<file path="config.mk">
export PLATFORM = asap7
export DESIGN_NAME = uart_event_scheduler
export DESIGN_NICKNAME = d
export VERILOG_FILES = /design/src/rtl/uart_event_scheduler.sv
export SDC_FILE = /design/constraint.sdc
export NUM_CORES = 1
export LEC_CHECK = 0
export ABC_AREA = 0
export BUFFER_PORTS_ARGS = -buffer_cell BUFx2_ASAP7_75t_R
export CAP_MARGIN = 40
export CORE_ASPECT_RATIO = 1.4
export CORE_MARGIN = 0.5
export CORE_UTILIZATION = 56
export CORNER = TC
export CTS_CLUSTER_SIZE = 8
export DETAILED_ROUTE_END_ITERATION = 7
export PLACE_DENSITY = 0.87
export SETUP_SLACK_MARGIN = 5.0
export SLEW_MARGIN = 30
export SYNTH_ARGS = -nofsm -noshare
export SYNTH_HDL_FRONTEND = slang
export SYNTH_SLANG_ARGS = --single-unit
</file>
<file path="constraint.sdc">
# times in ps, capacitances in fF
create_clock -name i_clk -period 960 [get_ports i_clk]
set_input_delay 48 -clock i_clk [delete_from_list [all_inputs] [get_ports i_clk]]
set_output_delay 48 -clock i_clk [all_outputs]
set_load 1 [all_outputs]
</file>
<file path="src/rtl/uart_event_scheduler.sv">
`timescale 1ns/1ps
`default_nettype none
// ============================================================================
// Module      : uart_event_scheduler
// Description : Round-robin arbiter that frames events from three requesters
//               as HDR/CODE[/CKSUM] byte sequences for a UART transmitter.
//               The CKSUM byte is built only with UART_SCHED_CKSUM_EN defined.
// Revision    : 1.0 - initial release
// ============================================================================
module uart_event_scheduler #(
    parameter logic [7:0] HDR_BYTE = 8'hA5
) (
    input  logic       i_clk,
    input  logic       i_rst,
    input  logic [2:0] i_evt_req,
    input  logic [7:0] i_evt_code0,
    input  logic [7:0] i_evt_code1,
    input  logic [7:0] i_evt_code2,
    output logic       o_tx_valid,
    output logic [7:0] o_tx_data,
    input  logic       i_tx_ready,
    output logic [2:0] o_grant,
    output logic [2:0] o_pending,
    output logic       o_busy,
    output logic [7:0] o_drop_cnt
);

    typedef enum logic [1:0] {
        S_IDLE  = 2'd0,
        S_HDR   = 2'd1,
        S_CODE  = 2'd2,
        S_CKSUM = 2'd3
    } state_t;

    state_t     r_state;
    logic [7:0] r_code [3];
    logic [7:0] w_evt_code [3];
    logic [2:0] r_pending;
    logic [2:0] r_grant;
    logic [1:0] r_last;
    logic [7:0] r_frame;
    logic [7:0] r_tx_data;
    logic       r_tx_valid;
    logic [7:0] r_drop_cnt;

    logic [1:0] w_sel;
    logic       w_fire;
    logic [2:0] w_clr;
    logic [2:0] w_drop_vec;
    logic [1:0] w_drop_num;
    logic [8:0] w_drop_sum;
    logic       w_accept;

    assign w_evt_code[0] = i_evt_code0;
    assign w_evt_code[1] = i_evt_code1;
    assign w_evt_code[2] = i_evt_code2;

    // Search order starts at the requester after the last one granted
    always_comb begin
        w_sel = 2'd0;
        case (r_last)
            2'd0: begin
                if (r_pending[1])      w_sel = 2'd1;
                else if (r_pending[2]) w_sel = 2'd2;
                else                   w_sel = 2'd0;
            end
            2'd1: begin
                if (r_pending[2])      w_sel = 2'd2;
                else if (r_pending[0]) w_sel = 2'd0;
                else                   w_sel = 2'd1;
            end
            default: begin
                if (r_pending[0])      w_sel = 2'd0;
                else if (r_pending[1]) w_sel = 2'd1;
                else                   w_sel = 2'd2;
            end
        endcase
    end

    assign w_fire   = (r_state == S_IDLE) && (|r_pending);
    assign w_clr    = w_fire ? (3'b001 << w_sel) : 3'b000;
    assign w_accept = r_tx_valid & i_tx_ready;

    // A pulse onto the requester being granted this edge is a fresh event, not a drop
    assign w_drop_vec = i_evt_req & r_pending & ~w_clr;
    assign w_drop_num = {1'b0, w_drop_vec[0]} + {1'b0, w_drop_vec[1]} + {1'b0, w_drop_vec[2]};
    assign w_drop_sum = {1'b0, r_drop_cnt} + {7'd0, w_drop_num};

    always_ff @(posedge i_clk) begin
        if (i_rst) begin
            r_pending  <= 3'b000;
            r_drop_cnt <= 8'd0;
            for (int k = 0; k < 3; k++) begin
                r_code[k] <= 8'd0;
            end
        end else begin
            for (int k = 0; k < 3; k++) begin
                if (i_evt_req[k]) begin
                    r_pending[k] <= 1'b1;
                    r_code[k]    <= w_evt_code[k];
                end else if (w_clr[k]) begin
                    r_pending[k] <= 1'b0;
                end
            end
            r_drop_cnt <= w_drop_sum[8] ? 8'hFF : w_drop_sum[7:0];
        end
    end

    always_ff @(posedge i_clk) begin
        if (i_rst) begin
            r_state    <= S_IDLE;
            r_tx_valid <= 1'b0;
            r_tx_data  <= 8'd0;
            r_grant    <= 3'b000;
            r_frame    <= 8'd0;
            r_last     <= 2'd2;
        end else begin
            case (r_state)
                S_IDLE: begin
                    if (w_fire) begin
                        r_frame    <= r_code[w_sel];
                        r_grant    <= w_clr;
                        r_last     <= w_sel;
                        r_tx_valid <= 1'b1;
                        r_tx_data  <= HDR_BYTE;
                        r_state    <= S_HDR;
                    end
                end
                S_HDR: begin
                    if (w_accept) begin
                        r_tx_data <= r_frame;
                        r_state   <= S_CODE;
                    end
                end
                S_CODE: begin
                    if (w_accept) begin
`ifdef UART_SCHED_CKSUM_EN
                        r_tx_data <= HDR_BYTE ^ r_frame;
                        r_state   <= S_CKSUM;
`else
                        r_tx_valid <= 1'b0;
                        r_tx_data  <= 8'd0;
                        r_grant    <= 3'b000;
                        r_state    <= S_IDLE;
`endif
                    end
                end
                S_CKSUM: begin
`ifdef UART_SCHED_CKSUM_EN
                    if (w_accept) begin
                        r_tx_valid <= 1'b0;
                        r_tx_data  <= 8'd0;
                        r_grant    <= 3'b000;
                        r_state    <= S_IDLE;
                    end
`else
                    // Unreachable without the checksum byte; recover to idle
                    r_tx_valid <= 1'b0;
                    r_tx_data  <= 8'd0;
                    r_grant    <= 3'b000;
                    r_state    <= S_IDLE;
`endif
                end
                default: r_state <= S_IDLE;
            endcase
        end
    end

    assign o_tx_valid = r_tx_valid;
    assign o_tx_data  = r_tx_data;
    assign o_grant    = r_grant;
    assign o_pending  = r_pending;
    assign o_busy     = (r_state != S_IDLE);
    assign o_drop_cnt = r_drop_cnt;

endmodule
`default_nettype wire

</file>
==> results of run 1 <==
## area by class of cell
cell class,instances,area (sq um)
clock buffers,15,2.49
clock inverters,1,0.102
fillers,366,20.7
inverters,48,2.13
multi-input cells,163,18.2
flip-flops and latches,59,17.2
well taps,72,2.10
repair buffers,63,4.74
## stage by stage
stage	setup slack (ps)	instances	hold WS [ps]	power [uW]	utilization, %
after floorplan	443	284	50.5	119	-
after global placement	395	395	52.5	124	64.3
after detailed placement	383	395	52.7	124	64.3
after CTS	382	415	0.264	202	68.6
after global routing	355	421	2.63	207	69.4
final	376	421	8.16	202	69.4
## metal layers
| layer | share of wire [%] | up-vias |
|---|---|---|
| M7 | 0 | - |
| M6 | 0 | 0 |
| M5 | 4.0 | 0 |
| M4 | 7.1 | 39 |
| M3 | 54 | 144 |
| M2 | 34 | 1355 |
| M1 | - | 1084 |
## worst paths after layout
path | from | slack, ps | endpoint
max | r_state[1] | 376 | o_drop_cnt[0]
min | i_evt_req[0] | 8 | o_pending[0]
max reg2reg | r_state[1] | 376 | o_drop_cnt[0]
min reg2reg | r_frame[6] | 50 | o_tx_data[6]
## flip-flops by register name, indices dropped and copies added, names as in the netlist
name        count
r_code         24
o_grant         3
r_last          2
r_frame         8
r_state         2
o_drop_cnt      8
o_pending       3
o_tx_valid      1
o_tx_data       8
## cells in the final DEF (no fill, tap or decap), types with 2 or more instances in the layout
master / Yosys / final
BUFx10: 0 / 2
NOR2x1: 12 / 12
AND3x1: 7 / 7
OR2x2: 4 / 4
BUFx2: 5 / 70
AO21x1: 4 / 4
AO22x1: 8 / 8
XNOR2x2: 3 / 3
FAx1: 2 / 2
INVx2: 2 / 2
OAI21x1: 4 / 4
INVx1: 46 / 46
BUFx6f: 4 / 2
OA211x2: 22 / 22
OR3x1: 10 / 10
OA22x2: 8 / 8
BUFx24: 0 / 3
AND2x2: 7 / 7
OA21x2: 26 / 26
OR4x1: 4 / 4
AOI21x1: 3 / 3
OAI22x1: 13 / 13
NAND2x1: 18 / 18
DFFHQNx1: 59 / 59
OA31x2: 2 / 2
## report_power, final
group	total, uW	leakage (uW)	switching, uW	internal (uW)
clock	79.9	0.00364	28.5	51.4
combinational	36.9	0.0234	18.0	18.9
sequential	85.2	0.0132	5.06	80.2
total	202	0.0403	51.5	151
## Yosys cell counts (all sizes together)
cell and count:
AND2 7, OA31 2, OA22 8, OR3 11, NAND3 1, OR2 5, OA211 22, BUF 14
AND3 7, NAND2 19, AO22 8, OAI22 13, AO211 1, OA21 26, AO21 4, INV 48
OR4 4, OAI21 4, AO32 1, XNOR2 3, AOI21 3, FA 2, DFFHQN 59, NOR2 12
## worst reg2reg max path, stage delays in order (launching register included)
cell and delay, ps:
DFFHQNx1 91, NAND2x2 22, NOR2x1 51, OAI21x1 54, NAND3x1 39, FAx1 56, AND3x1 33, INVx1 12
FAx1 37, INVx1 20, OR4x1 55, OR4x1 42, INVx1 24, OA31x2 37
## logic make-up after synthesis
kind of cell | after synthesis | share of synthesized area, %
compound gates | 92 | 28.9
simple gates | 66 | 15.5
buf+inv | 62 | 9.22
flops | 59 | 44.1
xor+xnor | 3 | 1.23
fa+ha+maj | 2 | 1.05
==> summary.txt, run 1 <==
Global route
  – GR Util M4: about 3.8%
  – Global Route M2 Usage: 17.8%
  – Top Usage Layer GRT: M3
  – Aggregate global-route resource usage: 9.62%
  – Largest net degree at the start of global routing: 35
  – Vias in the first global route: 2,529
  – GRT overflow: 0
  – Routing usage on M3: a little over a fifth
  – First-pass GRT wire length: 1070 um

Worst setup path
  – Crit-path cells: NAND2x2, NOR2x1, OAI21x1, NAND3x1, FAx1, AND3x1, INVx1, FAx1, INVx1, OR4x1, OR4x1, INVx1, OA31x2
  – Startpoint Class: flop
  – Cell mode on critical path: INVx1
  – Setup CP Type: reg2reg
  – Crit end category: flop
  – Worst path depth: 13
  – Worst EP required: 1010 ps
  – Crit-path max cell delay: between 90 and 100 ps
  – Crit path max-delay cell type: DFFHQNx1
  – CP top delay family: simple AND/OR/NAND/NOR gates
  – R2r worst-path depth: 13
  – WP data arrival: between 600 and 700 ps
  – CP Max Fanout: 13
  – Crit path buf inv count: 3

Clock tree
  – Root Driver: BUFx2
  – Clock Latency Late Sink: around 63 ps
  – CTS sink count: 59
  – Hold-fix buffers, CTS: 4
  – H-tree levels: 3
  – CTS max path bufs: 2
  – Resized cells post-CTS: 0
  – Worst-path clk slew: 33 ps
  – CTS tree: done
  – Setup Buffers After CTS: 0
  – Num CTS Buffers: 9

Floorplan
  – Initial Util: between 50 and 60%
  – Row count: 36
  – Io pins: 54
  – Area of the die: 87.7 sq um
  – Vert. Die Dim: around 11 um
  – Die Width: between 8 and 9 um
  – Core box area: 67.7 sq um

Logic synthesis
  – Yosys reg bits: 59
  – Cells after synthesis: 284
  – Synthesized Nets: 316
  – Sequential share of the synthesized area: 44.1%
  – Post-Syn Area: around 39 sq um
  – Synth top area share: 44.1%
  – Yosys cell types: 32
  – Area leader, netlist: DFFHQNx1
  – Yosys Warn Count: 2
  – Syn Area/Cell: 0.137 sq um
  – Main area contributors after synthesis: DFFHQNx1, OA21x2, OA211x2

Final layout
  – Syn-to-layout area delta: 20.4%
  – Fin area: 47.0 sq um
  – Nets@finish: 376
  – Ant. Diodes: 0
  – Layout cell share with drive strength beyond 1: 45.0%

Worst hold path
  – Hold path depth: 2
  – Hold Path Class: in2reg

Routing
  – Avg Vias per Cell: approximately 6.2
  – M3 wire length: roughly 350 um
  – Drt drc: 0
  – Vias: 2,622
  – Detail Route Antenna Nets: 0
  – DRT Pass-1 Iters: 4
  – Routed wire per std cell: 1.53 um
  – M4 Routed Length: 46 um
  – Final wirelength: 645 um
  – Wl on M2: 222 um
  – Iter 0 DRT Violations: 37

STA
  – Count of pins over their slew limit: 0
  – Layout Skew: 5.30 ps
  – Tcrit/Tclk final: 60.9%
  – Final Critical Period: a little under 600 ps
  – F_max: ~1700 MHz
  – Unrepaired setup endpoints after global routing: false
  – # setup viols final: 0
  – Sum Neg Setup Slack: 0 ps
  – Final Hold Viols: 0
  – Slew Limit Headroom: 57.6%
  – Worst Tran Pin Value: 136 ps

Job
  – Max Cap Viol: 0

Pwr
  – Pleak: between 0.04 and 0.05 uW
  – Worst VDD drop: approximately 1.2 mV
  – Cell Pwr Density: 4300 nW/um^2

Placed design
  – Post-Place Cell Area: 43.5 sq um
  – Gp weighted congestion: between 0.5 and 0.6
  – PortBufs: 53
  – Post-DP HPWL: 483 um

Outcome
  – Status: finished, final reports clean
No activity file was read; power rests on OpenSTA's default activity.
==> run 2: changes to the inputs <==
- clock period: 960 -> 570 ps (I/O delays scaled with it)
==> run 2 against run 1 <==
Wire length increased by 5.3%; clock skew increased by 0.52 ps; first-iteration DRC count down 27%; global-route usage rose by 0.59 points; worst hold slack lost 0.63 ps; die area unchanged; critical endpoint unchanged; highest routed layer unchanged.
==> summary.txt, run 2 (synthesis results as in run 1) <==
Outcome
  – Status: finished, final reports clean

Routing
  – Avg Vias per Cell: 6.26
  – Routed wire per std cell: 1.51 um
  – Iter 0 DRT Violations: 27
  – Vias: 2,812
  – Final wirelength: 679 um
  – Detail Route Antenna Nets: 0
  – DRT Pass-1 Iters: 4
  – Drt drc: 0

Clock tree
  – Resized cells post-CTS: 0
  – H-tree levels: 3
  – CTS max path bufs: 2
  – CTS tree: done
  – Worst-path clk slew: 31 ps
  – Setup Buffers After CTS: 0
  – Clock Latency Late Sink: approximately 62 ps
  – Num CTS Buffers: 9
  – CTS sink count: 59
  – Root Driver: BUFx2

Job
  – Max Cap Viol: 0

Worst hold path
  – Worst hold path startpoint: i_tx_ready
  – Hold path depth: 3
  – Hold Path Class: in2reg
  – Min-Delay Endpoint: r_state[1]

Worst setup path
  – Crit path max-delay cell type: DFFHQNx1
  – Reg-to-Reg End: o_drop_cnt[0]
  – Reg2Reg Setup Slack: 21 ps
  – Startpoint Class: flop
  – R2r worst-path depth: 14
  – Crit-path cells: AND3x1, OR2x6, OR3x2, OA21x2, NAND2x1, FAx1, AND3x1, INVx1, FAx1, INVx1, OR4x1, OR4x1, INVx1, OA31x2
  – Cell mode on critical path: INVx1
  – Worst EP required: 619 ps
  – Crit end category: flop
  – Setup CP Type: reg2reg
  – Crit-path max cell delay: between 60 and 70 ps
  – WP data arrival: 599 ps
  – RR Startpoint: o_pending[1]
  – CP Max Fanout: 6

Floorplan
  – Vert. Die Dim: 10.9 um
  – Row count: 36
  – Die Width: roughly 8 um
  – Io pins: 54
  – Core box area: between 60 and 70 sq um
  – Area of the die: 87.7 sq um
  – Initial Util: 57.7%

Placed design
  – PortBufs: 53
  – Gp weighted congestion: 0.521
  – Post-Place Cell Area: 43.9 sq um
  – Post-DP HPWL: 485 um

STA
  – Slew Limit Headroom: 35.8%
  – # setup viols final: 0
  – Final Hold Viols: 0
  – Worst Tran Pin Value: 205 ps
  – Sum Neg Setup Slack: 0 ps
  – Count of pins over their slew limit: 0
  – Unrepaired setup endpoints after global routing: false
  – Layout Skew: 5.82 ps
  – Final Critical Period: 549 ps
  – F_max: 1820 MHz
  – Worst hold slack: 7.53 ps
  – Tcrit/Tclk final: 96.4%

Final layout
  – Nets@finish: 404
  – Fin area: 48.3 sq um
  – Final core occ: 71.4%
  – Largest register FFs: 24
  – Largest Register: r_code
  – Layout cell share with drive strength beyond 1: 49.1%
  – Leading cell types in the layout, fill and taps excluded: BUFx2, DFFHQNx1, INVx1
  – Ant. Diodes: 0
  – Commonest non-fill, non-tap cell in the layout: BUFx2
  – Syn-to-layout area delta: 23.8%

Global route
  – First-pass GRT wire length: 1150 um
  – Routing usage on M3: a little over a fifth
  – GRT overflow: 0
  – Global Route M2 Usage: 20.2%
  – Vias in the first global route: between 2,000 and 3,000
  – Largest net degree at the start of global routing: 35
  – GR Util M4: about 3%
  – Top Usage Layer GRT: M3
  – Aggregate global-route resource usage: 10.2%

Pwr
  – Worst VDD drop: between 1 and 1.5 mV
  – Power Total: 315 uW
  – Pleak: 0.0411 uW
  – Cell Pwr Density: around 6500 nW/um^2
## run 2: how the worst max path moves through the flow
| stage | startpoint | to | depth (start not counted) |
|---|---|---|---|
| 3_3_place_gp | o_pending[1] | o_drop_cnt[0] | 14 |
| 4_1_cts | o_pending[1] | o_drop_cnt[0] | 14 |
| 5_1_grt | o_pending[1] | o_drop_cnt[0] | 14 |
| 3_5_place_dp | o_pending[1] | o_drop_cnt[0] | 14 |
| 6_report | o_pending[1] | o_drop_cnt[0] | 14 |
| 2_1_floorplan | o_pending[1] | o_drop_cnt[0] | 14 |
## run 2: final cells by class
class | instances | area [sq um]
Clock buffer | 15 | 1.90
Clock inverter | 1 | 0.0729
Fill cell | 376 | 19.4
Inverter | 48 | 2.13
Multi-Input combinational cell | 163 | 18.2
Sequential cell | 59 | 17.2
Tap cell | 72 | 2.10
Timing Repair Buffer | 91 | 6.69
## run 2: repair_timing
item	CTS	global route
hold buffers	30	4
endpoints found under the setup margin	0	0
endpoints found under the hold margin	25	4
## run 2: critical path, delay by kind of cell (launching register included)
| family | cells | cell delay [ps] |
|---|---|---|
| buf+inv | 3 | 57 |
| fa+ha+maj | 2 | 87 |
| flops | 1 | 70 |
| simple gates | 7 | 252 |
| compound gates | 2 | 68 |
## run 2: per-stage QoR
step                      setup WS, ps  instances
after floorplan                   53.0        284
after global placement            40.3        399
after detailed placement          25.7        399
after CTS                         22.8        445
after global routing              5.85        449
final                             20.6        449
## run 2: report_power, final
group / switching (uW) / total [uW] / internal [uW]
clock: 44.2 / 105 / 60.5
sequential: 8.29 / 143 / 135
combinational: 31.5 / 66.4 / 34.8
total: 84.1 / 314 / 230
## run 2: layer usage
metal,up-vias,routed length [um]
M6,0,0
M5,0,27
M1,1140,-
M3,156,359
M2,1471,244
M4,45,47
M7,-,0
==> run 3: changes to the inputs <==
- CELL_PAD_IN_SITES_DETAIL_PLACEMENT: unset -> 0
- CELL_PAD_IN_SITES_GLOBAL_PLACEMENT: unset -> 1
- CORE_UTILIZATION: 56 -> 44
- PLACE_DENSITY: 0.87 -> 0.86
==> run 3 against run 2 <==
Maximum frequency increased by 2.0%; sequential power is essentially flat; setup slack better by 11 ps; sequential share of layout area grew 0.42 points; worst hold slack got worse by 3.6 ps; clock power fell by 22%; via count shrank 5.8%; global-route usage shrank 2.0 points; critical endpoint unchanged.
==> summary.txt, run 3 (synthesis results as in run 1) <==
Routing
  – Final wirelength: around 660 um
  – M3 wire length: 337 um
  – Vias: 2,648
  – Avg Vias per Cell: 5.88
  – M4 Routed Length: 40 um
  – Drt drc: 0
  – DRT Pass-1 Iters: 2
  – Detail Route Antenna Nets: 0
  – Wl on M2: about 260 um
  – Routed wire per std cell: 1.48 um
  – Iter 0 DRT Violations: 37

Floorplan
  – Vert. Die Dim: 12.1 um
  – Initial Util: 44.7%
  – Io pins: 54
  – Die Width: approximately 9 um
  – Area of the die: between 100 and 150 sq um
  – Row count: 41
  – Core box area: 87.3 sq um

Worst setup path
  – Worst EP required: 618 ps
  – Crit path max-delay cell type: DFFHQNx1
  – Crit-path max cell delay: approximately 66 ps
  – Crit end category: flop
  – Cell mode on critical path: INVx1
  – Setup CP Type: reg2reg
  – CP Max Fanout: 6
  – Startpoint Class: flop
  – WP data arrival: 586 ps
  – Crit-path cells: AND3x1, OR2x6, OR3x2, OA21x2, NAND2x1, FAx1, AND3x1, INVx1, FAx1, INVx1, OR4x1, OR4x1, INVx1, OA31x2

Pwr
  – Cell Pwr Density: 6100 nW/um^2
  – Sw frac: roughly 28%
  – Pleak: approximately 0.040 uW
  – Worst VDD drop: 1.35 mV
  – Power Total: 291 uW
  – Comb pwr share: 22.8%
  – Cell Int Power: 211 uW
  – Switching power total: just over 80 uW
  – Sequential share of power: 49.2%
  – Clock share of power: ~28%

STA
  – Sum Neg Setup Slack: 0 ps
  – Tcrit/Tclk final: 94.5%
  – Worst Tran Pin Value: 133 ps
  – Unrepaired setup endpoints after global routing: false
  – # setup viols final: 0
  – Layout Skew: 2.98 ps
  – F_max: 1860 MHz
  – Slew Limit Headroom: between 50% and 60%
  – Worst hold slack: 3.96 ps
  – Count of pins over their slew limit: 0
  – Final Hold Viols: 0
  – Final Critical Period: 539 ps

Final layout
  – Nets@finish: just under 400
  – Syn-to-layout area delta: 22.3%
  – Final core occ: 54.7%
  – Ant. Diodes: 0
  – Fillers: 500
  – Largest register FFs: 24
  – Finished Layout Cells: 450
  – Commonest non-fill, non-tap cell in the layout: BUFx2
  – Largest Register: r_code
  – Leading cell types in the layout, fill and taps excluded: BUFx2, DFFHQNx1, INVx1
  – Layout cell share with drive strength beyond 1: 47.8%

Clock tree
  – Num CTS Buffers: 9
  – Resized cells post-CTS: 0
  – Clock Latency Late Sink: between 60 and 70 ps
  – CTS max path bufs: 2
  – CTS tree: done
  – H-tree levels: 3
  – CTS sink count: 59
  – Worst-path clk slew: 19 ps
  – Root Driver: BUFx4

Outcome
  – Status: finished, final reports clean

Global route
  – Aggregate global-route resource usage: 8.25%
  – Largest net degree at the start of global routing: 35
  – First-pass GRT wire length: 1140 um
  – GRT overflow: 0
  – Vias in the first global route: 2,664

Job
  – Max Cap Viol: 0

Placed design
  – Post-DP HPWL: 481 um
  – Dpl cells: just over 400
  – PortBufs: 53
  – Gp weighted congestion: roughly 0.51

Worst hold path
  – Hold Path Class: in2reg
==> run 3: worst max-delay path, delay by kind of cell (launching register included) <==
kind	cells	cell delay (ps)
simple gates	7	252
fa+ha+maj	2	84
compound gates	2	67
flops	1	66
buf+inv	3	56
==> run 3: timing repair <==
item	4_1_cts	5_1_grt
endpoints found under the hold margin	25	0
setup buffers	0	0
endpoints found under the setup margin	0	0
hold buffers	25	0
==> run 3: final cells by class <==
type / instances / area (sq um) / share of cell area [%]
repair buffers: 85 / 6.42 / 13.4
clock inverters: 2 / 0.146 / 0.305
clock buffers: 11 / 1.24 / 2.59
flip-flops and latches: 59 / 17.2 / 36.0
inverters: 48 / 2.13 / 4.46
well taps: 82 / 2.39 / 5.01
multi-input cells: 163 / 18.2 / 38.2
==> run 3: final timing paths <==
| check | startpoint | to | slack [ps] | cells after the start |
|---|---|---|---|---|
| worst max-delay path | o_pending[1] | o_drop_cnt[0] | 31 | 14 |
| worst min register to register | r_frame[6] | o_tx_data[6] | 50 | 1 |
| worst max register to register | o_pending[1] | o_drop_cnt[0] | 31 | 14 |
| worst min-delay path | i_evt_code2[4] | r_code[2][4] | 4 | 3 |
==> run 3: per-layer routing <==
layer / vias up / GRT usage, % / share of wire, %
M1: 1125 / - / -
M2: 1358 / 17.7 / 38
M3: 122 / 16.6 / 51
M4: 43 / 2.21 / 6.0
M5: 0 / 3.92 / 4.5
M6: 0 / 0 / 0
M7: - / 0 / 0
==> run 3: power by group through the flow <==
stage          Sequential, uW  Clock [uW]  Combinational, uW
4_1_cts                   143        82.6               66.4
3_3_place_gp              148           0               63.1
5_1_grt                   144        87.2               70.2
6_report                  143        81.4               66.4
2_1_floorplan             147           0               53.1
3_5_place_dp              148           0               63.3
==> run 3: metrics by stage <==
step,area [sq um],setup WS [ps]
finish,47.8,31.1
global route,47.8,11.9
CTS,47.5,30.9
detailed placement,44.3,28.5
global placement,44.3,37.5
floorplan,39.0,53.0
